Note: the PDK is modified. The flow below ran on ASAP7 with modified .lib files, in which the cells' delays, pin capacitances and power were randomly rescaled. The results are therefore not those of the original ASAP7. The other PDK files (.lef, .gds, wire RC) are unchanged.

--- src/rtl/key_tone_gen.sv ---
// key_tone_gen: samples piano-key levels, priority-encodes the lowest pressed
// key, looks up its half-period from an elaboration-time table and produces a
// square-wave tone by counting system clock cycles.
//
// state | meaning
// ------+---------------------------------------------------------------
// IDLE  | no tone, counter parked at 0, waiting for a held key
// RUN   | key held, tone toggles every half_sel cycles
// TAIL  | key released during a high phase, finishing that phase
module key_tone_gen #(
  parameter int NUM_KEYS = 12,
  parameter int BASE_KEY = 40,
  parameter int CLK_HZ   = 50_000_000,
  parameter int CNT_W    = 20,
  parameter int KEY_W    = 7
) (
  input  logic                clock_i,
  input  logic                reset_i,
  input  logic [NUM_KEYS-1:0] keys_i,
  input  logic [1:0]          oct_i,
  output logic                key_valid_o,
  output logic [KEY_W-1:0]    key_num_o,
  output logic                note_on_o,
  output logic                note_off_o,
  output logic                tone_o,
  output logic                busy_o
);

  localparam int IDX_W = (NUM_KEYS > 1) ? $clog2(NUM_KEYS) : 1;
  localparam logic [CNT_W-1:0] HALF_MAX = '1;
  localparam logic [CNT_W-1:0] HALF_MIN = CNT_W'(2);

  // Equal-tempered half-periods in clock cycles, one CNT_W field per key.
  // Real arithmetic lives only here and is folded away at elaboration.
  function automatic logic [NUM_KEYS*CNT_W-1:0] build_half_tbl();
    logic [NUM_KEYS*CNT_W-1:0] tbl;
    real freq;
    real half;
    real max_v;
    tbl   = '0;
    max_v = (2.0 ** CNT_W) - 1.0;
    for (int i = 0; i < NUM_KEYS; i++) begin
      freq = 440.0 * (2.0 ** ($itor(BASE_KEY + i - 49) / 12.0));
      half = ($itor(CLK_HZ) / (2.0 * freq)) + 0.5;
      if (half > max_v) half = max_v;
      if (half < 2.0) half = 2.0;
      tbl[i*CNT_W +: CNT_W] = CNT_W'($rtoi(half));
    end
    return tbl;
  endfunction

  localparam logic [NUM_KEYS*CNT_W-1:0] HALF_TBL = build_half_tbl();

  typedef enum logic [1:0] {
    S_IDLE = 2'd0,
    S_RUN  = 2'd1,
    S_TAIL = 2'd2
  } state_t;

  logic [NUM_KEYS-1:0] keys_q;
  logic                any_d;
  logic [IDX_W-1:0]    sel_d;
  logic [CNT_W-1:0]    tbl_entry;
  logic [CNT_W-1:0]    shifted;
  logic [CNT_W-1:0]    half_sel_d;

  logic                key_valid_q;
  logic [KEY_W-1:0]    key_num_q;
  logic [CNT_W-1:0]    half_sel_q;
  logic                note_on_q;
  logic                note_off_q;

  state_t              state_q, state_d;
  logic [CNT_W-1:0]    cnt_q, cnt_d;
  logic                tone_q, tone_d;
  logic [CNT_W-1:0]    reload;
  logic                cnt_zero;

  // Stage 1: bring the asynchronous key levels into the clock domain.
  always_ff @(posedge clock_i) begin
    if (reset_i) keys_q <= '0;
    else         keys_q <= keys_i;
  end

  // Priority encoder: scanning downwards lets the lowest pressed key win.
  always_comb begin
    any_d = 1'b0;
    sel_d = '0;
    for (int i = NUM_KEYS - 1; i >= 0; i--) begin
      if (keys_q[i]) begin
        any_d = 1'b1;
        sel_d = IDX_W'(i);
      end
    end
  end

  // Octave shift of the table entry; the upward shift saturates rather than wraps.
  always_comb begin
    tbl_entry = HALF_TBL[int'(sel_d)*CNT_W +: CNT_W];
    case (oct_i)
      2'd1:    shifted = tbl_entry >> 1;
      2'd2:    shifted = tbl_entry >> 2;
      2'd3:    shifted = tbl_entry[CNT_W-1] ? HALF_MAX : (tbl_entry << 1);
      default: shifted = tbl_entry;
    endcase
    half_sel_d = (shifted < HALF_MIN) ? HALF_MIN : shifted;
  end

  // Stage 2: registered key state and note edge pulses; key_num/half_sel hold on release.
  always_ff @(posedge clock_i) begin
    if (reset_i) begin
      key_valid_q <= 1'b0;
      key_num_q   <= '0;
      half_sel_q  <= HALF_MIN;
      note_on_q   <= 1'b0;
      note_off_q  <= 1'b0;
    end else begin
      key_valid_q <= any_d;
      note_on_q   <= any_d & ~key_valid_q;
      note_off_q  <= ~any_d & key_valid_q;
      if (any_d) begin
        key_num_q  <= KEY_W'(BASE_KEY) + KEY_W'(sel_d);
        half_sel_q <= half_sel_d;
      end
    end
  end

  // Tone FSM state, half-period down-counter and tone register.
  always_ff @(posedge clock_i) begin
    if (reset_i) begin
      state_q <= S_IDLE;
      cnt_q   <= '0;
      tone_q  <= 1'b0;
    end else begin
      state_q <= state_d;
      cnt_q   <= cnt_d;
      tone_q  <= tone_d;
    end
  end

  // Next state: reload only at terminal count, so pitch changes land on a phase boundary.
  always_comb begin
    state_d  = state_q;
    cnt_d    = cnt_q;
    tone_d   = tone_q;
    reload   = half_sel_q - CNT_W'(1);
    cnt_zero = (cnt_q == '0);
    case (state_q)
      S_IDLE: begin
        tone_d = 1'b0;
        cnt_d  = '0;
        if (key_valid_q) begin
          state_d = S_RUN;
          tone_d  = 1'b1;
          cnt_d   = reload;
        end
      end
      S_RUN: begin
        if (!key_valid_q) begin
          if (!tone_q || cnt_zero) begin
            state_d = S_IDLE;
            tone_d  = 1'b0;
            cnt_d   = '0;
          end else begin
            state_d = S_TAIL;
            cnt_d   = cnt_q - CNT_W'(1);
          end
        end else if (cnt_zero) begin
          tone_d = ~tone_q;
          cnt_d  = reload;
        end else begin
          cnt_d = cnt_q - CNT_W'(1);
        end
      end
      S_TAIL: begin
        if (key_valid_q) begin
          // Re-press: resume running on the same phase without restarting it.
          state_d = S_RUN;
          if (cnt_zero) begin
            tone_d = ~tone_q;
            cnt_d  = reload;
          end else begin
            cnt_d = cnt_q - CNT_W'(1);
          end
        end else if (cnt_zero) begin
          state_d = S_IDLE;
          tone_d  = 1'b0;
          cnt_d   = '0;
        end else begin
          cnt_d = cnt_q - CNT_W'(1);
        end
      end
      default: begin
        state_d = S_IDLE;
        tone_d  = 1'b0;
        cnt_d   = '0;
      end
    endcase
  end

  assign key_valid_o = key_valid_q;
  assign key_num_o   = key_num_q;
  assign note_on_o   = note_on_q;
  assign note_off_o  = note_off_q;
  assign tone_o      = tone_q;
  assign busy_o      = (state_q != S_IDLE);

endmodule
--- config.mk ---
export PLATFORM = asap7
export DESIGN_NAME = key_tone_gen
export DESIGN_NICKNAME = d
export VERILOG_FILES = /design/src/rtl/key_tone_gen.sv
export SDC_FILE = /design/constraint.sdc
export NUM_CORES = 1
export LEC_CHECK = 0
export ABC_CLOCK_PERIOD_IN_PS = 1028
export BUFFER_PORTS_ARGS = -buffer_cell BUFx3_ASAP7_75t_R
export CAP_MARGIN = 5
export CORE_MARGIN = 0.75
export CORE_UTILIZATION = 40
export CORNER = WC
export CTS_BUF_LIST = BUFx8_ASAP7_75t_R
export DETAILED_ROUTE_END_ITERATION = 12
export GPL_TIMING_DRIVEN = 1
export MAX_ROUTING_LAYER = M5
export PLACE_DENSITY = 0.56
export SYNTH_ARGS = -nofsm -noshare
export SYNTH_HDL_FRONTEND = slang
export SYNTH_SLANG_ARGS = --single-unit
export WC_NLDM_LIB_FILES = /design/modified/asap7sc7p5t_AO_RVT_SS_nldm_211120.lib /design/modified/asap7sc7p5t_INVBUF_RVT_SS_nldm_220122.lib /design/modified/asap7sc7p5t_OA_RVT_SS_nldm_211120.lib /design/modified/asap7sc7p5t_SIMPLE_RVT_SS_nldm_211120.lib /design/modified/asap7sc7p5t_SEQ_RVT_SS_nldm_220123.lib
--- constraint.sdc ---
# times in ps, capacitances in fF
create_clock -name clock_i -period 1028 [get_ports clock_i]
set_input_delay 154.2 -clock clock_i [delete_from_list [all_inputs] [get_ports clock_i]]
set_output_delay 154.2 -clock clock_i [all_outputs]
set_load 3 [all_outputs]
--- asap7_excerpts/config.mk ---
# Some lines of asap7/config.mk
# The design's config.mk overrides what is set with ?=.
export DONT_USE_CELLS          = *x1p*_ASAP7* *xp*_ASAP7*
export DONT_USE_CELLS          += SDF* ICG*
export MIN_ROUTING_LAYER       ?= M2
export MIN_CLK_ROUTING_LAYER   ?= M4
export MAX_ROUTING_LAYER       ?= M7
--- asap7_excerpts/tech.lef ---
# Some lines of asap7/lef/asap7_tech_1x_201209.lef
LAYER M1
  TYPE ROUTING ;
  DIRECTION VERTICAL ;
  PITCH 0.036 ;
  WIDTH 0.018 ;
END M1
LAYER M2
  TYPE ROUTING ;
  DIRECTION HORIZONTAL ;
  WIDTH 0.018 ;
  PITCH 0.045 0.036 ;
END M2
LAYER M3
  TYPE ROUTING ;
  DIRECTION VERTICAL ;
  PITCH 0.036 ;
  WIDTH 0.018 ;
END M3
LAYER M4
  TYPE ROUTING ;
  DIRECTION HORIZONTAL ;
  PITCH 0.048 ;
  WIDTH 0.024 ;
END M4
LAYER M5
  TYPE ROUTING ;
  DIRECTION VERTICAL ;
  PITCH 0.048 ;
  WIDTH 0.024 ;
END M5
LAYER M6
  TYPE ROUTING ;
  DIRECTION HORIZONTAL ;
  PITCH 0.064 ;
  WIDTH 0.032 ;
END M6
LAYER M7
  TYPE ROUTING ;
  DIRECTION VERTICAL ;
  PITCH 0.064 ;
  WIDTH 0.032 ;
  TYPE ROUTING ;
  DIRECTION VERTICAL ;
END M7
# Some lines of asap7/lef/asap7sc7p5t_28_R_1x_220121a.lef
SITE asap7sc7p5t
  CLASS CORE ;
  SIZE 0.054 BY 0.270 ;
END asap7sc7p5t
--- asap7_excerpts/setRC.tcl ---
# Some lines of asap7/setRC.tcl
# Resistance in kohm and capacitance in fF, per um of wire. Final timing uses extracted values instead.
set_layer_rc -layer M2 -resistance 4.62311E-02 -capacitance 1.84542E-01
set_layer_rc -layer M3 -resistance 3.63251E-02 -capacitance 1.53955E-01
set_layer_rc -layer M4 -resistance 2.03083E-02 -capacitance 1.89434E-01
set_layer_rc -layer M5 -resistance 1.93005E-02 -capacitance 1.71593E-01
set_layer_rc -layer M6 -resistance 1.18619E-02 -capacitance 1.76146E-01
set_layer_rc -layer M7 -resistance 1.25311E-02 -capacitance 1.47030E-01
set_wire_rc -signal -resistance 3.23151E-02 -capacitance 1.73323E-01
set_wire_rc -clock -resistance 5.13971E-02 -capacitance 1.44549E-01
--- asap7_excerpts/modified/cells.lib ---
/* Modified .lib (not the original ASAP7 values) */
/* An excerpt, not the whole library; the values are the modified ones that the flow read. Cells:
   for some kinds of gate, the type with the most instances after synthesis (run 1). It also covers
   part of the worst setup path after layout (run 1). Delay tables are given for some arcs of that
   path, cut to the rows and columns near its slews and loads. Where several tables fit an arc's
   edges, the slowest sets its delay; tables that set no delay on this path are left out. The other
   tables are samples, cut to their first index points. All files have the units and conditions of
   the first. Everything else is left out. */
/* /design/modified/asap7sc7p5t_AO_RVT_SS_nldm_211120.lib (modified) */
library (asap7sc7p5t_AO_RVT_SS_nldm_211120) {
  delay_model : table_lookup;
  capacitive_load_unit (1,ff);
  leakage_power_unit : "1pW";
  time_unit : "1ps";
  voltage_unit : "1V";
  input_threshold_pct_fall : 50;
  input_threshold_pct_rise : 50;
  nom_voltage : 0.63;
  output_threshold_pct_fall : 50;
  output_threshold_pct_rise : 50;
  slew_lower_threshold_pct_fall : 10;
  slew_lower_threshold_pct_rise : 10;
  slew_upper_threshold_pct_fall : 90;
  slew_upper_threshold_pct_rise : 90;
  lu_table_template (delay_template_7x7_x1) {
    variable_1 : input_net_transition;
    variable_2 : total_output_net_capacitance;
  }
  cell (AO21x1_ASAP7_75t_R) {
    area : 0.08748;
    leakage_power () {
      value : 2185.93;
    }
    pin (Y) {
      direction : output;
      function : "(A1 * A2) + (B)";
    }
    pin (A1) {
      direction : input;
      capacitance : 0.689438;
      rise_capacitance : 0.689438;
      fall_capacitance : 0.67946;
    }
    pin (A2) {
      direction : input;
      capacitance : 0.707858;
      rise_capacitance : 0.707539;
      fall_capacitance : 0.707858;
    }
    pin (B) {
      direction : input;
      capacitance : 0.709049;
      rise_capacitance : 0.703957;
      fall_capacitance : 0.709049;
    }
  }
  cell (AO32x1_ASAP7_75t_R) {
    area : 0.11664;
    pin (Y) {
      direction : output;
      function : "(A1 * A2 * A3) + (B1 * B2)";
      timing () {
        related_pin : "B2";
        timing_sense : positive_unate;
        timing_type : combinational;
        when : "(A1 * A2 * !A3 * B1)";
        cell_fall (delay_template_7x7_x1) {
          index_1 ("40, 80");
          index_2 ("0.72, 1.44");
          values ( \
            "79.8953, 87.7664", \
            "96.9761, 105.111" \
          );
        }
      }
    }
    pin (A1) {
      direction : input;
      capacitance : 0.625751;
      rise_capacitance : 0.621902;
      fall_capacitance : 0.625751;
    }
    pin (A2) {
      direction : input;
      capacitance : 0.513024;
      rise_capacitance : 0.513024;
      fall_capacitance : 0.50943;
    }
    pin (A3) {
      direction : input;
      capacitance : 0.577746;
      rise_capacitance : 0.577746;
      fall_capacitance : 0.572628;
    }
    pin (B1) {
      direction : input;
      capacitance : 0.556625;
      rise_capacitance : 0.556625;
      fall_capacitance : 0.55631;
    }
    pin (B2) {
      direction : input;
      capacitance : 0.499946;
      rise_capacitance : 0.499946;
      fall_capacitance : 0.494331;
    }
  }
}
/* /design/modified/asap7sc7p5t_INVBUF_RVT_SS_nldm_220122.lib (modified) */
library (asap7sc7p5t_INVBUF_RVT_SS_nldm_211120) {
  lu_table_template (delay_template_7x7_x1) {
    variable_1 : input_net_transition;
    variable_2 : total_output_net_capacitance;
  }
  cell (BUFx2_ASAP7_75t_R) {
    area : 0.0729;
    leakage_power () {
      value : 3319.18;
    }
    pin (Y) {
      direction : output;
      function : "A";
      timing () {
        related_pin : "A";
        timing_sense : positive_unate;
        timing_type : combinational;
        cell_rise (delay_template_7x7_x1) {
          index_1 ("5, 10");
          index_2 ("1.44, 2.88, 5.76");
          values ( \
            "25.1393, 30.5959, 40.5464", \
            "27.0933, 32.5744, 42.4224" \
          );
        }
      }
    }
    pin (A) {
      direction : input;
      capacitance : 0.57741;
      rise_capacitance : 0.57741;
      fall_capacitance : 0.577267;
    }
  }
  cell (INVx1_ASAP7_75t_R) {
    area : 0.04374;
    leakage_power () {
      value : 1230.45;
    }
    pin (Y) {
      direction : output;
      function : "!A";
      timing () {
        related_pin : "A";
        timing_sense : negative_unate;
        timing_type : combinational;
        cell_rise (delay_template_7x7_x1) {
          index_1 ("5, 10, 20");
          index_2 ("0.72, 1.44, 2.88");
          values ( \
            "11.5258, 16.963, 27.6993", \
            "13.5784, 19.0531, 29.8017", \
            "17.6436, 23.2334, 34.0061" \
          );
        }
      }
    }
    pin (A) {
      direction : input;
      capacitance : 0.694519;
      rise_capacitance : 0.694519;
      fall_capacitance : 0.693734;
    }
  }
}
/* /design/modified/asap7sc7p5t_OA_RVT_SS_nldm_211120.lib (modified) */
library (asap7sc7p5t_OA_RVT_SS_nldm_211120) {
  lu_table_template (delay_template_7x7_x1) {
    variable_1 : input_net_transition;
    variable_2 : total_output_net_capacitance;
  }
  power_lut_template (power_template_7x7_x1) {
    variable_1 : input_transition_time;
    variable_2 : total_output_net_capacitance;
  }
  cell (OA21x2_ASAP7_75t_R) {
    area : 0.10206;
    leakage_power () {
      value : 4018.04;
    }
    pin (Y) {
      direction : output;
      function : "(A1 * B) + (A2 * B)";
      timing () {
        related_pin : "A1";
        timing_sense : positive_unate;
        timing_type : combinational;
        cell_rise (delay_template_7x7_x1) {
          index_1 ("5, 10, 20");
          index_2 ("1.44, 2.88, 5.76");
          values ( \
            "30.4993, 36.3595, 46.5879", \
            "32.0457, 37.914, 48.1457", \
            "35.5325, 41.3728, 51.6123" \
          );
        }
      }
      internal_power () {
        related_pin : "B";
        when : "(!A1 * A2)";
        rise_power (power_template_7x7_x1) {
          index_1 ("5, 10, 20");
          index_2 ("1.44, 2.88, 5.76");
          values ( \
            "0.10737, 0.112087, 0.116481", \
            "0.105868, 0.110418, 0.114889", \
            "0.103331, 0.107451, 0.111915" \
          );
        }
      }
    }
    pin (A1) {
      direction : input;
      capacitance : 0.513005;
      rise_capacitance : 0.508331;
      fall_capacitance : 0.513005;
    }
    pin (A2) {
      direction : input;
      capacitance : 0.542924;
      rise_capacitance : 0.542924;
      fall_capacitance : 0.542145;
    }
    pin (B) {
      direction : input;
      capacitance : 0.531608;
      rise_capacitance : 0.531608;
      fall_capacitance : 0.525547;
    }
  }
}
/* /design/modified/asap7sc7p5t_SIMPLE_RVT_SS_nldm_211120.lib (modified) */
library (asap7sc7p5t_SIMPLE_RVT_SS_nldm_211120) {
  lu_table_template (delay_template_7x7_x1) {
    variable_1 : input_net_transition;
    variable_2 : total_output_net_capacitance;
  }
  power_lut_template (power_template_7x7_x1) {
    variable_1 : input_transition_time;
    variable_2 : total_output_net_capacitance;
  }
  cell (AND2x2_ASAP7_75t_R) {
    area : 0.08748;
    leakage_power () {
      value : 3545.78;
    }
    pin (Y) {
      direction : output;
      function : "(A * B)";
      internal_power () {
        related_pin : "B";
        rise_power (power_template_7x7_x1) {
          index_1 ("5, 10, 20");
          index_2 ("1.44, 2.88, 5.76");
          values ( \
            "0.141625, 0.147796, 0.153276", \
            "0.139893, 0.145655, 0.151285", \
            "0.136271, 0.141608, 0.146924" \
          );
        }
      }
    }
    pin (A) {
      direction : input;
      capacitance : 0.554895;
      rise_capacitance : 0.554895;
      fall_capacitance : 0.542071;
    }
    pin (B) {
      direction : input;
      capacitance : 0.608081;
      rise_capacitance : 0.607461;
      fall_capacitance : 0.608081;
    }
  }
  cell (AND4x2_ASAP7_75t_R) {
    area : 0.11664;
    pin (Y) {
      direction : output;
      function : "(A * B * C * D)";
      timing () {
        related_pin : "D";
        timing_sense : positive_unate;
        timing_type : combinational;
        cell_rise (delay_template_7x7_x1) {
          index_1 ("40, 80");
          index_2 ("2.88, 5.76, 11.52");
          values ( \
            "95.8846, 113.351, 143.242", \
            "104.608, 122.089, 151.956" \
          );
        }
      }
    }
    pin (A) {
      direction : input;
      capacitance : 0.684378;
      rise_capacitance : 0.683871;
      fall_capacitance : 0.684378;
    }
    pin (B) {
      direction : input;
      capacitance : 0.63258;
      rise_capacitance : 0.63258;
      fall_capacitance : 0.620755;
    }
    pin (C) {
      direction : input;
      capacitance : 0.62808;
      rise_capacitance : 0.62808;
      fall_capacitance : 0.615131;
    }
    pin (D) {
      direction : input;
      capacitance : 0.649994;
      rise_capacitance : 0.649994;
      fall_capacitance : 0.635573;
    }
  }
  cell (AND5x2_ASAP7_75t_R) {
    area : 0.2916;
    pin (Y) {
      direction : output;
      function : "(A * B * C * D * E)";
      timing () {
        related_pin : "E";
        timing_sense : positive_unate;
        timing_type : combinational;
        cell_rise (delay_template_7x7_x1) {
          index_1 ("40, 80, 160");
          index_2 ("5.76, 11.52");
          values ( \
            "117.791, 147.732", \
            "126.747, 156.871", \
            "139.582, 170.105" \
          );
        }
      }
    }
    pin (A) {
      direction : input;
      capacitance : 1.15421;
      rise_capacitance : 1.15101;
      fall_capacitance : 1.15421;
    }
    pin (B) {
      direction : input;
      capacitance : 1.09753;
      rise_capacitance : 1.09753;
      fall_capacitance : 1.05924;
    }
    pin (C) {
      direction : input;
      capacitance : 1.13127;
      rise_capacitance : 1.13127;
      fall_capacitance : 1.0922;
    }
    pin (D) {
      direction : input;
      capacitance : 1.09366;
      rise_capacitance : 1.09366;
      fall_capacitance : 1.04552;
    }
    pin (E) {
      direction : input;
      capacitance : 1.07641;
      rise_capacitance : 1.07641;
      fall_capacitance : 1.02944;
    }
  }
  cell (MAJx2_ASAP7_75t_R) {
    area : 0.13122;
    leakage_power () {
      value : 3659.28;
    }
    pin (Y) {
      direction : output;
      function : "(A * B) + (A * C) + (B * C)";
      timing () {
        related_pin : "A";
        timing_sense : positive_unate;
        timing_type : combinational;
        cell_rise (delay_template_7x7_x1) {
          index_1 ("5, 10");
          index_2 ("1.44, 2.88");
          values ( \
            "30.1245, 35.7195", \
            "31.5736, 37.1531" \
          );
        }
      }
    }
    pin (A) {
      direction : input;
      capacitance : 0.767114;
      rise_capacitance : 0.76672;
      fall_capacitance : 0.767114;
    }
    pin (B) {
      direction : input;
      capacitance : 1.4438;
      rise_capacitance : 1.43221;
      fall_capacitance : 1.4438;
    }
    pin (C) {
      direction : input;
      capacitance : 1.21802;
      rise_capacitance : 1.21802;
      fall_capacitance : 1.21566;
    }
  }
  cell (NAND2x1_ASAP7_75t_R) {
    area : 0.08748;
    leakage_power () {
      value : 1397.26;
    }
    pin (Y) {
      direction : output;
      function : "(!A) + (!B)";
    }
    pin (A) {
      direction : input;
      capacitance : 1.3781;
      rise_capacitance : 1.3781;
      fall_capacitance : 1.32971;
    }
    pin (B) {
      direction : input;
      capacitance : 1.37742;
      rise_capacitance : 1.37728;
      fall_capacitance : 1.37742;
    }
  }
  cell (NAND2x2_ASAP7_75t_R) {
    area : 0.1458;
    pin (Y) {
      direction : output;
      function : "(!A) + (!B)";
      timing () {
        related_pin : "B";
        timing_sense : negative_unate;
        timing_type : combinational;
        cell_fall (delay_template_7x7_x1) {
          index_1 ("40, 80, 160");
          index_2 ("5.76, 11.52");
          values ( \
            "36.8922, 52.3556", \
            "48.6967, 68.2067", \
            "64.0643, 91.2341" \
          );
        }
      }
    }
    pin (A) {
      direction : input;
      capacitance : 2.66892;
      rise_capacitance : 2.66892;
      fall_capacitance : 2.57819;
    }
    pin (B) {
      direction : input;
      capacitance : 2.84732;
      rise_capacitance : 2.84732;
      fall_capacitance : 2.84387;
    }
  }
  cell (NOR2x1_ASAP7_75t_R) {
    area : 0.08748;
    leakage_power () {
      value : 2907.94;
    }
    pin (Y) {
      direction : output;
      function : "(!A * !B)";
      timing () {
        related_pin : "A";
        timing_sense : negative_unate;
        timing_type : combinational;
        cell_rise (delay_template_7x7_x1) {
          index_1 ("5, 10");
          index_2 ("0.72, 1.44, 2.88");
          values ( \
            "19.662, 26.2187, 39.1888", \
            "21.9633, 28.5686, 41.592" \
          );
        }
      }
    }
    pin (A) {
      direction : input;
      capacitance : 1.42911;
      rise_capacitance : 1.3879;
      fall_capacitance : 1.42911;
    }
    pin (B) {
      direction : input;
      capacitance : 1.45259;
      rise_capacitance : 1.45259;
      fall_capacitance : 1.44998;
    }
  }
  cell (OR3x1_ASAP7_75t_R) {
    area : 0.08748;
    leakage_power () {
      value : 1826.64;
    }
    pin (Y) {
      direction : output;
      function : "(A) + (B) + (C)";
      timing () {
        related_pin : "A";
        timing_sense : positive_unate;
        timing_type : combinational;
        cell_rise (delay_template_7x7_x1) {
          index_1 ("5, 10, 20");
          index_2 ("0.72, 1.44, 2.88");
          values ( \
            "20.0208, 25.0928, 34.8118", \
            "21.8358, 26.9328, 36.6975", \
            "25.4555, 30.5254, 40.1792" \
          );
        }
      }
    }
    pin (A) {
      direction : input;
      capacitance : 0.785326;
      rise_capacitance : 0.785326;
      fall_capacitance : 0.784268;
    }
    pin (B) {
      direction : input;
      capacitance : 0.730591;
      rise_capacitance : 0.721162;
      fall_capacitance : 0.730591;
    }
    pin (C) {
      direction : input;
      capacitance : 0.731336;
      rise_capacitance : 0.718561;
      fall_capacitance : 0.731336;
    }
  }
  cell (TIELOx1_ASAP7_75t_R) {
    area : 0.04374;
    leakage_power () {
      value : 3.307;
    }
    pin (L) {
      direction : output;
      function : "0";
    }
  }
  cell (XNOR2x2_ASAP7_75t_R) {
    area : 0.16038;
    leakage_power () {
      value : 7773.51;
    }
    pin (Y) {
      direction : output;
      function : "(A * B) + (!A * !B)";
      timing () {
        related_pin : "A";
        timing_sense : positive_unate;
        timing_type : combinational;
        when : "B";
        cell_rise (delay_template_7x7_x1) {
          index_1 ("5, 10");
          index_2 ("1.44, 2.88");
          values ( \
            "32.5482, 38.5549", \
            "33.8989, 39.9078" \
          );
        }
      }
    }
    pin (A) {
      direction : input;
      capacitance : 0.920235;
      rise_capacitance : 0.919405;
      fall_capacitance : 0.920235;
    }
    pin (B) {
      direction : input;
      capacitance : 0.875967;
      rise_capacitance : 0.875967;
      fall_capacitance : 0.789121;
    }
  }
}
/* /design/modified/asap7sc7p5t_SEQ_RVT_SS_nldm_220123.lib (modified) */
library (asap7sc7p5t_SEQ_RVT_SS_nldm_220123) {
  lu_table_template (delay_template_7x7) {
    variable_1 : input_net_transition;
    variable_2 : total_output_net_capacitance;
  }
  power_lut_template (passive_power_template_7x1) {
    variable_1 : input_transition_time;
  }
  cell (DFFHQNx1_ASAP7_75t_R) {
    area : 0.2916;
    leakage_power () {
      value : 4029.75;
    }
    pin (QN) {
      direction : output;
      function : "IQN";
      timing () {
        related_pin : "CLK";
        timing_sense : non_unate;
        timing_type : rising_edge;
        cell_rise (delay_template_7x7) {
          index_1 ("10, 20, 40");
          index_2 ("2.88, 5.76, 11.52");
          values ( \
            "135.373, 166.823, 223.446", \
            "140.842, 172.305, 228.916", \
            "150.971, 182.428, 239.047" \
          );
        }
      }
    }
    pin (CLK) {
      direction : input;
      capacitance : 0.571697;
      rise_capacitance : 0.571606;
      fall_capacitance : 0.571697;
      internal_power () {
        when : "(!D * !QN)";
        fall_power (passive_power_template_7x1) {
          index_1 ("5, 10, 20");
          values ( \
            "0.370068, 0.368343, 0.364984" \
          );
        }
      }
    }
    pin (D) {
      direction : input;
      capacitance : 0.671649;
      rise_capacitance : 0.671649;
      fall_capacitance : 0.663881;
    }
    ff (IQN,IQNN) {
      clocked_on : "CLK";
      next_state : "!D";
    }
  }
}
# results with the modified .lib
==> Word level (Yosys, flattened, before mapping) <==
Cells that the tools add are included.
W data, S select, Z words.
{ "op_classes": {"n_addsub": 3, "multipliers": 1, "magnitude_cmp": 1, "eq_ne": 9, "shifts": 1, "n_mux": 47, "bitwise_logic": 5, "reduce_logical": 7} }
{ "ops": {"columns": ["op", "count"], "rows": [
  ["$shiftx A240 B10 Y20 const A", 1],
  ["$mux W20", 8],
  ["$pmux W20 S3", 2],
  ["$mux W4", 12],
  ["$sub A20 B1 Y20 const B", 2],
  ["$logic_not A20 Y1", 1],
  ["$lt A20 B2 Y1 const B", 1],
  ["$mux W1", 18],
  ["$mux W2", 5],
  ["$add A6 B4 Y7 const A", 1],
  ["$mul A4 B3 Y7 const B", 1],
  ["$eq A2 B2 Y1 const B", 3],
  ["$ne A3 B3 Y1 const B", 2],
  ["$pmux W2 S3", 1],
  ["$eq A2 B1 Y1 const B", 2],
  ["$ne A2 B2 Y1 const B", 2],
  ["$not A1 Y1", 3],
  ["$pmux W1 S3", 1],
  ["$reduce_and A3 Y1", 1],
  ["$and A1 B1 Y1", 2],
  ["$logic_not A2 Y1", 1],
  ["$reduce_and A2 Y1", 1],
  ["$reduce_bool A2 Y1", 1],
  ["$logic_not A1 Y1", 1],
  ["$logic_or A1 B1 Y1", 1]
]} }
{ "word_totals": {"register_bits": 65, "in_bits": 16, "output_inout_bits": 12, "elab_cells": 83} }

==> Logic depth before layout (Yosys ltp) <==
Gate-level depths: netlist (run 1).
{ "depth": {"depth_word": 18, "depth_mapped": 10, "ltp_nobuf": 8} }

==> Least setup slack after synthesis (run 1) <==
No wires, ideal clock.
{ "synth_timing": {"kind": "register to register", "from": "reg cnt_q[0]", "to": "reg cnt_q[10]", "setup_ps": 15.3, "arrival_ps": 861.9, "required_time_ps": 1012.7, "setup_slack_ps": 150.9, "path_stages_with_launch": 9, "n_path_buf": 0, "synth_period_minus_slack_ps": 877.1, "cell_sequence": "DFFHQNx1 -> AND4x2 -> AND5x2 -> AND5x2 -> AND4x2 -> NAND2x2 -> AND2x4 -> AO32x1 -> AND2x2"} }
{ "synth_between": {"elab_chain_cells": 5, "elab_cells_between_ends": 9, "classes_between": "add/sub: 1; mux: 6; reduce/logical: 2"} }
{ "synth_rtl": {"columns": ["item", "line", "rtl"], "rows": [
  ["start, declared", "74", "logic [CNT_W-1:0] cnt_q, cnt_d;"],
  ["start signal, assigned", "136", "cnt_q <= cnt_d;"],
  ["parallel branches: the longest is 4 deep, another holds $sub A20 B1 Y20", null, null],
  ["$pmux W20 S3 *", "148", "case (state_q)"]
]} }
Every way passes the cells marked *.
A chain may end at the register's enable or synchronous reset.

==> Final worst setup path (run 1) <==
{ "layout_timing": {"from": "reg cnt_q[1]", "to": "reg cnt_q[11]"} }
The elaborated chain is that of the path after synthesis.

==> Cells and area after synthesis (run 1), for the excerpt's cell types <==
{ "synth_cells_by_type": {"columns": ["lib_cell", "count", "total_area_um2"], "rows": [
  ["DFFHQNx1", 62, 18.079],
  ["AND2x2", 44, 3.849],
  ["OA21x2", 40, 4.082],
  ["AO21x1", 39, 3.412],
  ["NAND2x1", 29, 2.537],
  ["BUFx2", 28, 2.041],
  ["INVx1", 26, 1.137],
  ["XNOR2x2", 22, 3.528],
  ["NOR2x1", 20, 1.750],
  ["AO32x1", 12, 1.400],
  ["OR3x1", 9, 0.787],
  ["AND5x2", 3, 0.875],
  ["AND4x2", 3, 0.350],
  ["MAJx2", 2, 0.262],
  ["NAND2x2", 1, 0.146],
  ["TIELOx1", 1, 0.044],
  ["other types (21)", 126, 15.178],
  ["total", 467, 59.457]
]} }

==> Cell delays on the worst setup path of the routed design (run 1) <==
With extracted wires. A load is pins plus wire; the timer also models wire resistance, so a delay can differ from the table's value at that load.
{ "layout_path_start": {"kind": "register to register", "launch_clk_at_ps": 80.4} }
{ "layout_arcs": {"columns": ["lib_cell", "arc", "edge_in_out", "wire_delay_in_ps", "input_transition_ps", "load_cap_fF", "arc_delay_ps"], "rows": [
  ["DFFHQNx1", "CLK -> QN", "rise -> rise", 0.0, 24.1, 3.75, 152.3],
  ["AND4x2", "B -> Y", "rise -> rise", 0.2, 107.1, 4.87, 128.3],
  ["AND5x2", "C -> Y", "rise -> rise", 0.3, 77.3, 4.65, 118.9],
  ["AND5x2", "E -> Y", "rise -> rise", 0.7, 71.6, 4.38, 117.5],
  ["AND4x2", "D -> Y", "rise -> rise", 0.5, 69.3, 3.82, 107.9],
  ["NAND2x2", "B -> Y", "rise -> fall", 0.3, 65.8, 8.04, 51.2],
  ["AND2x4", "A -> Y", "fall -> fall", 1.1, 73.5, 6.49, 81.8],
  ["AO32x1", "B2 -> Y", "fall -> fall", 1.8, 43.2, 0.72, 81.2],
  ["AND2x2", "B -> Y", "fall -> fall", 0.1, 28.3, 0.74, 49.9]
]} }
{ "layout_path_end": {"arrival_ps": 974.4, "required_time_ps": 1098.8, "setup_slack_ps": 124.3} }

# results with the modified .lib
==> metrics.md, run 1 <==
| Metric | Value |
|---|---|
| Status | `completed` |
| Final wirelength | `1192 um` |
| R2R setup slack | `~120 ps` |
| Synth unique cells | `37` |
| Final setup fails | `0` |
| Rows | `44` |
| Clock skew | `approximately 5.2 ps` |
| WP buf/inv | `0` |
| Pleak | `approximately 1.2 uW` |
| Iter 0 DRT Violations | `95` |
| Crit path max fanout | `10` |
| Hold endpoint | `keys_q[11]` |
| Top FF cell, synth | `DFFHQNx1` |
| Worst Tran Pin Value | `263.9 ps` |
| Antenna-violating nets left | `0` |
| CTS tree | `done` |
| Worst hold path type | `in -> reg` |
| Largest delay contributor family on the critical path | `simple AND/OR/NAND/NOR gates` |
| PwrDens | `around 2700 nW/um^2` |
| First-pass GRT wire length | `around 2000 um` |
| MaxCap Viol Count | `0` |
| Largest net degree at the start of global routing | `24` |
| Fmax | `1107 MHz` |
| Setup repair bufs after CTS | `0` |
| Hold path cells | `2` |
| Number of port buffers | `26` |
| Sequential area share after synthesis | `30.41%` |
| Critical Path Max Stage Delay | `between 150 and 200 ps` |
| Vias per cell | `7.392` |
| Post-DP Area | `roughly 63 um^2` |
| Setup crit start | `cnt_q[1]` |
| Fin Setup TNS | `0 ps` |
| Startpoint type of the worst setup path | `register` |
| CTS H-tree depth | `3` |
| Worst VDD drop | `0.0007821 V` |
| Gr ovfl total | `0` |
| R2r startpoint | `cnt_q[1]` |
| Mapped Avg Cell Area | `0.1273 um^2` |
| Post-Syn Nets | `around 480` |
| Max Transition Viols Final | `0` |
| Period utilization | `87.90%` |
| Final hold violations | `0` |
| FFs w/ async S/R, synth | `0%` |
| Critical Path RT | `1099 ps` |
| Global router's overall resource usage | `10.38%` |
| Full die area | `187.4 um^2` |
| Via count | `~4300` |
| Root buf cell | `BUFx8` |
| Diodes inserted | `0` |
| First-pass DRT Iterations | `4` |
| Element type at the critical path end | `register` |
| Die H | `13.69 um` |
| Gpl congestion | `0.5791` |
| Synth-to-Final Area Change | `8.975%` |
| Cts hold-fix bufs | `0` |
| WL/cell | `2.069 um` |
| Synth Register Bits | `62` |
| Core area | `144.3 um^2` |
| Worst-case reg-to-reg path depth | `8` |
| Syn Inst Count | `467` |
| DP HPWL | `905.4 um` |
| Nets | `499` |
| Clk buf depth | `2` |
| Max_slew headroom | `17.54%` |
| Post-synthesis compound-gate area fraction | `33.15%` |
| CTS buffer count | `9` |
| Fin crit period | `903.7 ps` |
| Post-Syn Area | `59.46 um^2` |
| Worst hold start | `keys_i[11]` |
| DRC | `0` |
| Vias in the first global route | `3967` |
| Final Instance Area | `64.79 um^2` |
| Post-CTS sizing | `0` |
| Clk sinks | `62` |
| Clock transition at path regs | `between 20 and 30 ps` |
| RSZ-0062 raised after global routing | `false` |
| Share of cells above drive strength 1 | `40.37%` |
| Worst path slowest cell | `DFFHQNx1` |
| Clock Latency Late Sink | `82 ps` |
| WS Path Type | `reg -> reg` |
| Adder-Cell Fraction of Synth Area | `0.4414%` |
| Crit-path cells | `AND4x2 > AND5x2 > AND5x2 > AND4x2 > NAND2x2 > AND2x4 > AO32x1 > AND2x2` |
| Largest family of logic cells by synthesized area | `compound AO/OA/AOI/OAI gates` |
| Xor/xnor cell area share of the yosys netlist | `6.204%` |
| Simple-gate share of the synthesized area | `24.37%` |
| IO Pins | `28` |
| Crit path DAT | `974 ps` |
| Initial core utilization | `between 40% and 50%` |
| Die span in x | `13.69 um` |
| Synthesis warning total | `1` |
| RR Endpoint | `cnt_q[11]` |
-- cell families (layout without fill, tap and decap cells) --
kind of cell / count (synthesis) / after routing
buf+inv: 54 / 75
flops: 62 / 62
simple gates: 153 / 153
compound gates: 172 / 172
other cells: 1 / 1
fa+ha+maj: 2 / 2
xor+xnor: 23 / 23
-- report_power, final --
group / internal (uW) / switching (uW) / leakage [uW] / total [uW]
Combinational: 31.7 / 36.7 / 0.893 / 69.3
Sequential: 51.8 / 6.91 / 0.220 / 59.0
Clock: 21.4 / 26.4 / 0.0627 / 47.9
-- final cells by class --
type | instances | area (um^2)
fill | 765 | 79.55
multi-input combinational | 350 | 38.16
sequential | 62 | 18.08
timing repair buffer | 33 | 2.785
tap | 88 | 2.566
clock buffer | 9 | 1.575
inverter | 26 | 1.137
clock inverter | 7 | 0.4520
tie | 1 | 0.04374
-- metal layers --
layer / vias to the layer above / share of wire [%] / track usage, % / wire length, um
M7: - / 0 / - / 0
M6: 0 / 0 / - / 0
M5: 0 / 1.9 / 1.902 / 23
M4: 29 / 5.6 / 2.402 / 67
M3: 184 / 52 / 17.05 / 620
M2: 2324 / 40 / 17.14 / 481
M1: 1721 / - / - / -
-- metrics by stage --
step | power (uW) | hold slack, ps | std cells | utilization (%) | setup slack [ps]
3_3_place_gp | 129.5 | 132.9 | 560 | 43.48 | 142.7
5_1_grt | 182.7 | 98.32 | 576 | 44.89 | 96.48
6_report | 176.1 | 102.6 | 576 | 44.89 | 124.3
3_5_place_dp | 129.7 | 134.0 | 560 | 43.48 | 130.0
4_1_cts | 177.2 | 100.2 | 576 | 44.89 | 123.4
2_1_floorplan | 121.5 | 123.4 | 467 | - | 150.9
-- cell usage after synthesis (5+ instances only) --
master,n,share of area (%)
AO32x1,12,2.4
AOI21x1,15,2.9
OAI21x1,13,2.6
AO221x1,6,1.5
AND4x1,11,1.9
XNOR2x2,22,5.9
BUFx2,28,3.4
AND2x2,44,6.5
NOR2x1,20,2.9
INVx1,26,1.9
OR3x1,9,1.3
OA21x2,40,6.9
DFFHQNx1,62,30
OA211x2,23,4.5
AOI221x1,6,2.1
OR2x2,5,0.74
AND3x1,23,3.4
NAND2x1,29,4.3
AO21x1,39,5.7
-- worst register-to-register path, stage delays in order, from the launching register on --
cell and delay (ps):
DFFHQNx1 152, AND4x2 128, AND5x2 119, AND5x2 118
AND4x2 108, NAND2x2 51, AND2x4 83, AO32x1 83
AND2x2 50
-- cells in the final DEF (no fill, tap or decap), types with 2 or more instances in the layout --
cell type,count
NOR2x1,20
INVx3,3
AND5x2,3
AO22x1,4
OAI22x1,4
XNOR2x2,22
BUFx2,7
NAND2x1,29
OA211x2,23
AND2x2,44
OA21x2,40
BUFx3,26
OA22x2,2
AO21x1,39
MAJx2,2
AOI221x1,6
INVx1,28
AND4x2,3
AOI211x1,3
AND3x1,23
OAI21x1,13
AOI21x1,15
AO32x1,12
AND4x1,11
OR2x2,5
BUFx8,9
OR3x1,9
AOI22x1,3
AO221x1,6
DFFHQNx1,62
-- registers in the layout, summed over array words and instances (netlist names) --
| register | count |
|---|---|
| cnt_q | 20 |
| half_sel_q | 18 |
| keys_q | 12 |
| key_num_o | 6 |
| state_q | 2 |
| key_valid_o | 1 |
| note_off_o | 1 |
| note_on_o | 1 |
| tone_o | 1 |
-- worst max path at each step --
stage / end / slack [ps] / depth (start not counted)
floorplan: cnt_q[10] / 151 / 8
global placement: cnt_q[10] / 143 / 8
detailed placement: cnt_q[10] / 130 / 8
CTS: cnt_q[11] / 123 / 8
global route: cnt_q[10] / 96 / 8
finish: cnt_q[11] / 124 / 8
No activity file was read; power rests on OpenSTA's default activity.
==> run 2, diff against run 1 <==
--- a/config.mk
+++ b/config.mk
@@ -5,6 +5,7 @@
 export SDC_FILE = /design/constraint.sdc
 export NUM_CORES = 1
 export LEC_CHECK = 0
+export ABC_AREA = 1
 export ABC_CLOCK_PERIOD_IN_PS = 1028
 export BUFFER_PORTS_ARGS = -buffer_cell BUFx3_ASAP7_75t_R
 export CAP_MARGIN = 5
@@ -15,7 +16,7 @@
 export DETAILED_ROUTE_END_ITERATION = 12
 export GPL_TIMING_DRIVEN = 1
 export MAX_ROUTING_LAYER = M5
-export PLACE_DENSITY = 0.56
+export PLACE_DENSITY = 0.55
 export SYNTH_ARGS = -nofsm -noshare
 export SYNTH_HDL_FRONTEND = slang
 export SYNTH_SLANG_ARGS = --single-unit
# results with the modified .lib
==> metrics.md, run 2 <==
| Metric | Value |
|---|---|
| CTS tree | `done` |
| Mapped Avg Cell Area | `0.1069 um^2 (-16%)` |
| WL/cell | `1.629 um (-21%)` |
| Int Pwr | `104.9 uW (about the same)` |
| Syn Inst Count | `612 (+31%)` |
| Clock skew | `7.440 ps (+2.194 ps)` |
| Largest area contributor in the netlist | `DFFHQNx1` |
| Most frequent cells after synthesis | `INVx1 (152), OAI21x1 (95), DFFHQNx1 (62)` |
| DRC | `0 (unchanged)` |
| Via count | `4529 (+6.4%)` |
| Worst-case reg-to-reg path depth | `10 (+2)` |
| Setup WS pre-CTS | `115.3 ps (-14.74 ps)` |
| Vias per cell | `6.196 (-16%)` |
| Combinational power share | `44.1% (+4.8 points)` |
| Max Transition Viols Final | `0 (unchanged)` |
| Clock transition at path regs | `30 ps (+4 ps)` |
| CTS buffer count | `9 (unchanged)` |
| Sw power | `92.05 uW (+31%)` |
| Reg with most FFs | `cnt_q` |
| Share of cells above drive strength 1 | `19.78% (-21 points)` |
| Global router's overall resource usage | `9.801% (-0.58 points)` |
| Synth Register Bits | `62 (unchanged)` |
| Worst hold path type | `in -> reg` |
| PwrDens | `2778 nW/um^2 (+2.2%)` |
| DP HPWL | `950 um (+4.9%)` |
| Post-layout util | `44.13% (-0.76 points)` |
| Clk pwr share | `27.3% (about the same)` |
| Fin cells | `731 (+27%)` |
| Final hold violations | `0 (unchanged)` |
| Post-CTS sizing | `0 (unchanged)` |
| Initial core utilization | `40.44% (-0.75 points)` |
| Core area | `161.7 um^2 (+12%)` |
| Synthesis warning total | `1 (unchanged)` |
| Final wirelength | `1191 um (about the same)` |
| Status | `completed` |
| Rows | `47 (+6.8%)` |
| Top FF cell, synth | `DFFHQNx1` |
| WS Path Type | `reg -> reg` |
| Element type at the critical path end | `register` |
| Max_slew headroom | `14.79% (-2.7 points)` |
| Sequential area share after synthesis | `27.64% (-2.8 points)` |
| Worst Tran Pin Value | `272.7 ps (+8.792 ps)` |
| Main area contributors after synthesis | `DFFHQNx1 (28%), OAI21x1 (17%), INVx1 (10%)` |
| Most common cell after layout, fill and taps aside | `INVx1` |
| Switch share | `46.43% (+6.6 points)` |
| Crit path max fanout | `14 (+4)` |
| Pleak | `1.285 uW (+9.3%)` |
| Diodes inserted | `0 (unchanged)` |
| First-pass GRT wire length | `2017 um (+3.5%)` |
| Clk sinks | `62 (unchanged)` |
| Most frequent cell after synthesis | `INVx1` |
| Gr ovfl total | `0 (unchanged)` |
| Die span in x | `14.29 um (+4.4%)` |
| Commonest non-fill, non-tap cells in the layout | `INVx1 (152), OAI21x1 (95), DFFHQNx1 (61), NAND2x1 (59), AO21x1 (55)` |
| CTS H-tree depth | `3 (unchanged)` |
| Cts hold-fix bufs | `0 (unchanged)` |
| Gpl congestion | `0.5797 (+0.10%)` |
| Placed cell count | `715 (+28%)` |
| Hold WS | `99.99 ps (-2.572 ps)` |
| Post-Syn Area | `65.41 um^2 (+10%)` |
| Synth unique cells | `32 (-14%)` |
| Number of port buffers | `26 (unchanged)` |
| Startpoint type of the worst setup path | `register` |
| IO Pins | `28 (unchanged)` |
| Area share of the largest cell type after synthesis | `27.64% (-2.8 points)` |
| Worst VDD drop | `0.0007059 V (-9.7%)` |
| Clk buf depth | `2 (unchanged)` |
| Final setup fails | `0 (unchanged)` |
| Fin Setup TNS | `0 ps (unchanged)` |
| Iter 0 DRT Violations | `95 (unchanged)` |
| Full die area | `204.1 um^2 (+8.9%)` |
| Largest net degree at the start of global routing | `20 (-17%)` |
| Biggest regs | `cnt_q (20), half_sel_q (18), keys_q (12)` |
| Clock Latency Late Sink | `85 ps (+3 ps)` |
| Synth-to-Final Area Change | `9.117%` |
| Die H | `14.29 um (+4.4%)` |
| Sequential share of power | `28.6% (-4.9 points)` |
| Root buf cell | `BUFx8` |
| MaxCap Viol Count | `0 (unchanged)` |
| Fin crit period | `921.1 ps (+17.47 ps)` |
| Max reg flops | `20 (unchanged)` |
| Fmax | `1086 MHz (-1.9%)` |
| Antenna-violating nets left | `0 (unchanged)` |
| Final WS setup | `106.9 ps (-17.47 ps)` |
| Nets | `648 (+30%)` |
| Setup repair bufs after CTS | `0 (unchanged)` |
| First-pass DRT Iterations | `3 (-1)` |
| RSZ-0062 raised after global routing | `false` |
| FFs w/ async S/R, synth | `0% (unchanged)` |
| Period utilization | `89.60% (+1.7 points)` |
| Crit path DAT | `995 ps (+20 ps)` |
| Vias in the first global route | `4357 (+9.8%)` |
| Hold path cells | `2 (unchanged)` |
| Critical Path RT | `1101 ps (+3 ps)` |
| Post-Syn Nets | `628 (+30%)` |
## run 2: cell count changes in the layout (fill, tap and decap cells not counted), moves of 12 or more
cell	delta
INVx1	+124
OAI21x1	+82
OA21x2	-36
NAND2x1	+30
OR3x1	+21
AND3x1	-20
OA211x2	-19
XNOR2x2	-19
AO21x1	+16
AND2x2	-12
AOI21x1	-12
NAND3x1	+12
## run 2: final cells by class
| type | instances | area (um^2) |
|---|---|---|
| Inverter | 158 | 7.013 |
| Sequential cell | 62 | 18.09 |
| Multi-Input combinational cell | 365 | 38.05 |
| Fill cell | 863 | 90.35 |
| Clock buffer | 9 | 1.575 |
| Tie cell | 1 | 0.04374 |
| Clock inverter | 7 | 0.9185 |
| Timing Repair Buffer | 35 | 2.931 |
| Tap cell | 94 | 2.741 |
## run 2: worst max-delay path, cell delays in order (launching register included)
cell and delay, ps:
DFFHQNx1 148, NAND2x1 53, OR2x2 57, OR4x1 90, OR4x1 92, OR4x2 100
OR4x2 114, BUFx2 110, NAND3x1 63, OAI21x1 28, AND2x2 51
## run 2: per-layer routing
layer | routed length (um) | vias up | share of wire [%] | global-route usage, %
M4 | 55 | 30 | 4.6 | 1.920
M2 | 510 | 2412 | 43 | 17.08
M5 | 23 | 0 | 1.9 | 2.007
M1 | - | 1960 | - | -
M7 | 0 | - | 0 | -
M3 | 601 | 127 | 50 | 15.44
M6 | 0 | 0 | 0 | -
## run 2: path summary, 6_finish.rpt
check / start / end / slack, ps
worst min register to register: half_sel_q[14] / half_sel_q[14] / 116
worst max register to register: cnt_q[3] / cnt_q[9] / 107
worst max-delay path: cnt_q[3] / cnt_q[9] / 107
worst min-delay path: keys_i[1] / keys_q[1] / 100
## run 2: cell families (layout without fill, tap and decap cells)
group           Yosys count  after routing  share of synthesized area [%]
buf+inv                 184            209                          14.13
simple gates            176            176                          25.48
compound gates          175            175                          29.25
flops                    62             62                          27.64
xor+xnor                 14             14                          3.433
other cells               1              1                        0.06687
## run 2: per-stage QoR
step | instance area [um^2] | total power, uW
floorplan | 65.41 | 140.2
global placement | 68.88 | 145.4
detailed placement | 68.88 | 145.9
CTS | 71.37 | 199.8
global route | 71.37 | 206.2
finish | 71.37 | 198.3
## run 2: power by group through the flow
stage / Combinational [uW] / Sequential, uW / Clock [uW]
2_1_floorplan: 82.7 / 57.5 / 0
3_3_place_gp: 87.2 / 58.2 / 0
3_5_place_dp: 87.6 / 58.3 / 0
4_1_cts: 87.9 / 56.7 / 55.2
5_1_grt: 92.0 / 57.0 / 57.1
6_report: 87.4 / 56.6 / 54.2
==> run 3, diff against run 2 <==
--- a/config.mk
+++ b/config.mk
@@ -6,17 +6,19 @@
 export NUM_CORES = 1
 export LEC_CHECK = 0
 export ABC_AREA = 1
-export ABC_CLOCK_PERIOD_IN_PS = 1028
+export ABC_CLOCK_PERIOD_IN_PS = 850
 export BUFFER_PORTS_ARGS = -buffer_cell BUFx3_ASAP7_75t_R
 export CAP_MARGIN = 5
 export CORE_MARGIN = 0.75
 export CORE_UTILIZATION = 40
 export CORNER = WC
 export CTS_BUF_LIST = BUFx8_ASAP7_75t_R
+export CTS_CLUSTER_SIZE = 40
 export DETAILED_ROUTE_END_ITERATION = 12
 export GPL_TIMING_DRIVEN = 1
 export MAX_ROUTING_LAYER = M5
 export PLACE_DENSITY = 0.55
+export RECOVER_POWER = 50
 export SYNTH_ARGS = -nofsm -noshare
 export SYNTH_HDL_FRONTEND = slang
 export SYNTH_SLANG_ARGS = --single-unit
==> constraint.sdc (replaced) <==
# times in ps, capacitances in fF
create_clock -name clock_i -period 850 [get_ports clock_i]
set_input_delay 127.5 -clock clock_i [delete_from_list [all_inputs] [get_ports clock_i]]
set_output_delay 127.5 -clock clock_i [all_outputs]
set_load 3 [all_outputs]
# results with the modified .lib
==> metrics.md, run 3 (synthesized netlist as in run 2, its figures left out) <==
| Metric | Value |
|---|---|
| Worst VDD drop | `0.0007891 V (+12%)` |
| First-pass DRT Iterations | `2 (-1)` |
| Full die area | `204.1 um^2 (unchanged)` |
| MaxCap Viol Count | `0 (unchanged)` |
| M2 WL | `512 um (+0.39%)` |
| RSZ-0062 raised after global routing | `true` |
| Antenna-violating nets left | `0 (unchanged)` |
| RR Endpoint | `state_q[1]` |
| IO Pins | `28 (unchanged)` |
| Gr ovfl total | `0 (unchanged)` |
| Fin crit period | `828.3 ps (-92.81 ps)` |
| Fmax | `1207 MHz (+11%)` |
| First-pass GRT wire length | `1970 um (-2.3%)` |
| Crit path DAT | `881 ps (-114 ps)` |
| Clock Latency Late Sink | `82 ps (-3 ps)` |
| Max_slew headroom | `26.87% (+12 points)` |
| Period utilization | `97.45% (+7.8 points)` |
| Combinational power share | `45.9% (+1.8 points)` |
| WL/cell | `1.559 um (-4.3%)` |
| Final hold violations | `0 (unchanged)` |
| Final setup fails | `0 (unchanged)` |
| CTS tree | `done` |
| DRC | `0 (unchanged)` |
| Sequential share of power | `28.9% (+0.3 points)` |
| Worst hold start | `keys_i[11]` |
| Reg with most FFs | `cnt_q` |
| Placed cell count | `726 (+1.5%)` |
| Clock skew | `5.294 ps (-2.146 ps)` |
| Biggest regs | `cnt_q (20), half_sel_q (18), keys_q (12)` |
| Gpl congestion | `0.5792 (about the same)` |
| Die H | `14.29 um (unchanged)` |
| Status | `completed` |
| Initial core utilization | `40.44% (unchanged)` |
| Rows | `47 (unchanged)` |
| Crit path max fanout | `7 (-7)` |
| Max Transition Viols Final | `0 (unchanged)` |
| Fin cells | `742 (+1.5%)` |
| Commonest non-fill, non-tap cells in the layout | `INVx1 (152), OAI21x1 (95), DFFHQNx1 (61), NAND2x1 (58), AO21x1 (55)` |
| Hold path cells | `2 (unchanged)` |
| Share of cells above drive strength 1 | `20.99% (+1.2 points)` |
| Nets | `659 (+1.7%)` |
| Critical Path RT | `903 ps (-199 ps)` |
| Iter 0 DRT Violations | `60 (-37%)` |
| Pleak | `1.286 uW (+0.13%)` |
| Final WS setup | `21.68 ps (-85.19 ps)` |
| Diodes inserted | `0 (unchanged)` |
| DP HPWL | `938.8 um (-1.2%)` |
| Setup WS pre-CTS | `22.38 ps (-92.88 ps)` |
| Largest net degree at the start of global routing | `20 (unchanged)` |
| Element type at the critical path end | `register` |
| Clock transition at path regs | `26 ps (-5 ps)` |
| Worst-case reg-to-reg path depth | `11 (+1)` |
| Clk buf depth | `2 (unchanged)` |
| Core area | `161.7 um^2 (unchanged)` |
| PwrDens | `3284 nW/um^2 (+18%)` |
| CTS H-tree depth | `3 (unchanged)` |
| R2r startpoint | `cnt_q[3]` |
| CTS buffer count | `9 (unchanged)` |
| Number of port buffers | `26 (unchanged)` |
| Die span in x | `14.29 um (unchanged)` |
| Final wirelength | `1157 um (-2.9%)` |
| Routed wl M3 | `576 um (-4.2%)` |
| Clk sinks | `62 (unchanged)` |
| Startpoint type of the worst setup path | `register` |
| Vias per cell | `6.113 (-1.3%)` |
| Most common cell after layout, fill and taps aside | `INVx1` |
| Cts hold-fix bufs | `0 (unchanged)` |
| Power Total | `235.4 uW (+19%)` |
| Hold endpoint | `keys_q[11]` |
| Int Pwr | `126.7 uW (+21%)` |
| Via count | `4536 (+0.15%)` |
| Max reg flops | `20 (unchanged)` |
| Clk pwr share | `25.2% (-2.1 points)` |
| Fillers | `899 (+4.2%)` |
| M4 wire length | `38 um (-31%)` |
| WS Path Type | `reg -> reg` |
| Root buf cell | `BUFx8` |
| Worst hold path type | `in -> reg` |
| Sw power | `107.5 uW (+17%)` |
| Worst Tran Pin Value | `234.0 ps (-38.66 ps)` |
| R2R setup slack | `22 ps (-85 ps)` |
| Synth-to-Final Area Change | `9.585%` |
| Vias in the first global route | `4366 (+0.21%)` |
| Global router's overall resource usage | `9.495% (-0.31 points)` |
| Switch share | `45.65% (-0.78 points)` |
## run 3: cell types whose count changed in the layout (fill, tap and decap cells not counted)
cell and delta:
INVx4 +1, NAND2x1 -1, CKINVDCx5p33 -1, NAND2x2 +1, INVx5 -2, OR4x1 +2
OR4x2 -2, BUFx3 -10, INVx3 +4, INVx6 -2, BUFx2 +21
## run 3: repair_timing
| action | CTS | global route |
|---|---|---|
| endpoints found under the setup margin | 0 | 6 |
| setup buffers | 0 | 0 |
| hold endpoints to repair | 0 | 0 |
| gates resized for setup | 0 | 1 |
## run 3: per-layer routing
layer / vias to the layer above / GRT usage, % / part of all wire [%]
M4: 31 / 1.766 / 3.3
M1: 1982 / - / -
M7: - / - / 0
M5: 0 / 2.428 / 2.6
M2: 2426 / 16.38 / 44
M6: 0 / - / 0
M3: 97 / 14.82 / 50
## run 3: worst max-delay path, stage by stage (launching register included)
cell	delay (ps)
DFFHQNx1	148
NAND2x1	55
OR2x2	56
OR4x1	68
OR4x1	69
OR4x1	95
OR4x1	110
BUFx2	75
NAND2x2	43
INVx2	19
OA21x2	39
OAI21x1	19
## run 3: per-stage QoR
step | hold WS, ps | TNS, ps | utilization [%] | instance area [um^2]
6_report | 77.98 | 0 | 44.32 | 71.68
3_3_place_gp | 112.6 | 0 | 43.09 | 69.69
2_1_floorplan | 107.8 | 0 | - | 65.41
5_1_grt | 72.87 | -5.436 | 44.32 | 71.68
3_5_place_dp | 116.6 | 0 | 43.09 | 69.69
4_1_cts | 75.37 | 0 | 44.40 | 71.81
## run 3: layout make-up
class                      instances  area, um^2  share of cell area (%)
timing repair buffer              46       3.587                   5.004
multi-input combinational        365       38.08                   53.13
tie                                1     0.04374                 0.06103
inverter                         158       7.013                   9.784
clock buffer                       9       1.575                   2.197
sequential                        62       18.09                   25.24
clock inverter                     7      0.5395                  0.7526
tap                               94       2.741                   3.824
## run 3: worst max path at each step
stage	endpoint	depth (start not counted)	startpoint
after detailed placement	half_sel_q[11]	13	keys_q[8]
after floorplan	half_sel_q[1]	17	keys_q[0]
after global placement	half_sel_q[11]	13	keys_q[8]
final	state_q[1]	11	cnt_q[3]
after global routing	half_sel_q[6]	17	keys_q[11]
after CTS	half_sel_q[11]	13	keys_q[8]
## run 3: power groups by stage
stage                     clock network (uW)  logic (uW)  registers, uW
after floorplan                            0        99.8           69.4
after global placement                     0         109           69.9
after detailed placement                   0         109           70.0
after CTS                               60.3         109           68.1
after global routing                    63.0         114           68.5
final                                   59.4         108           68.1
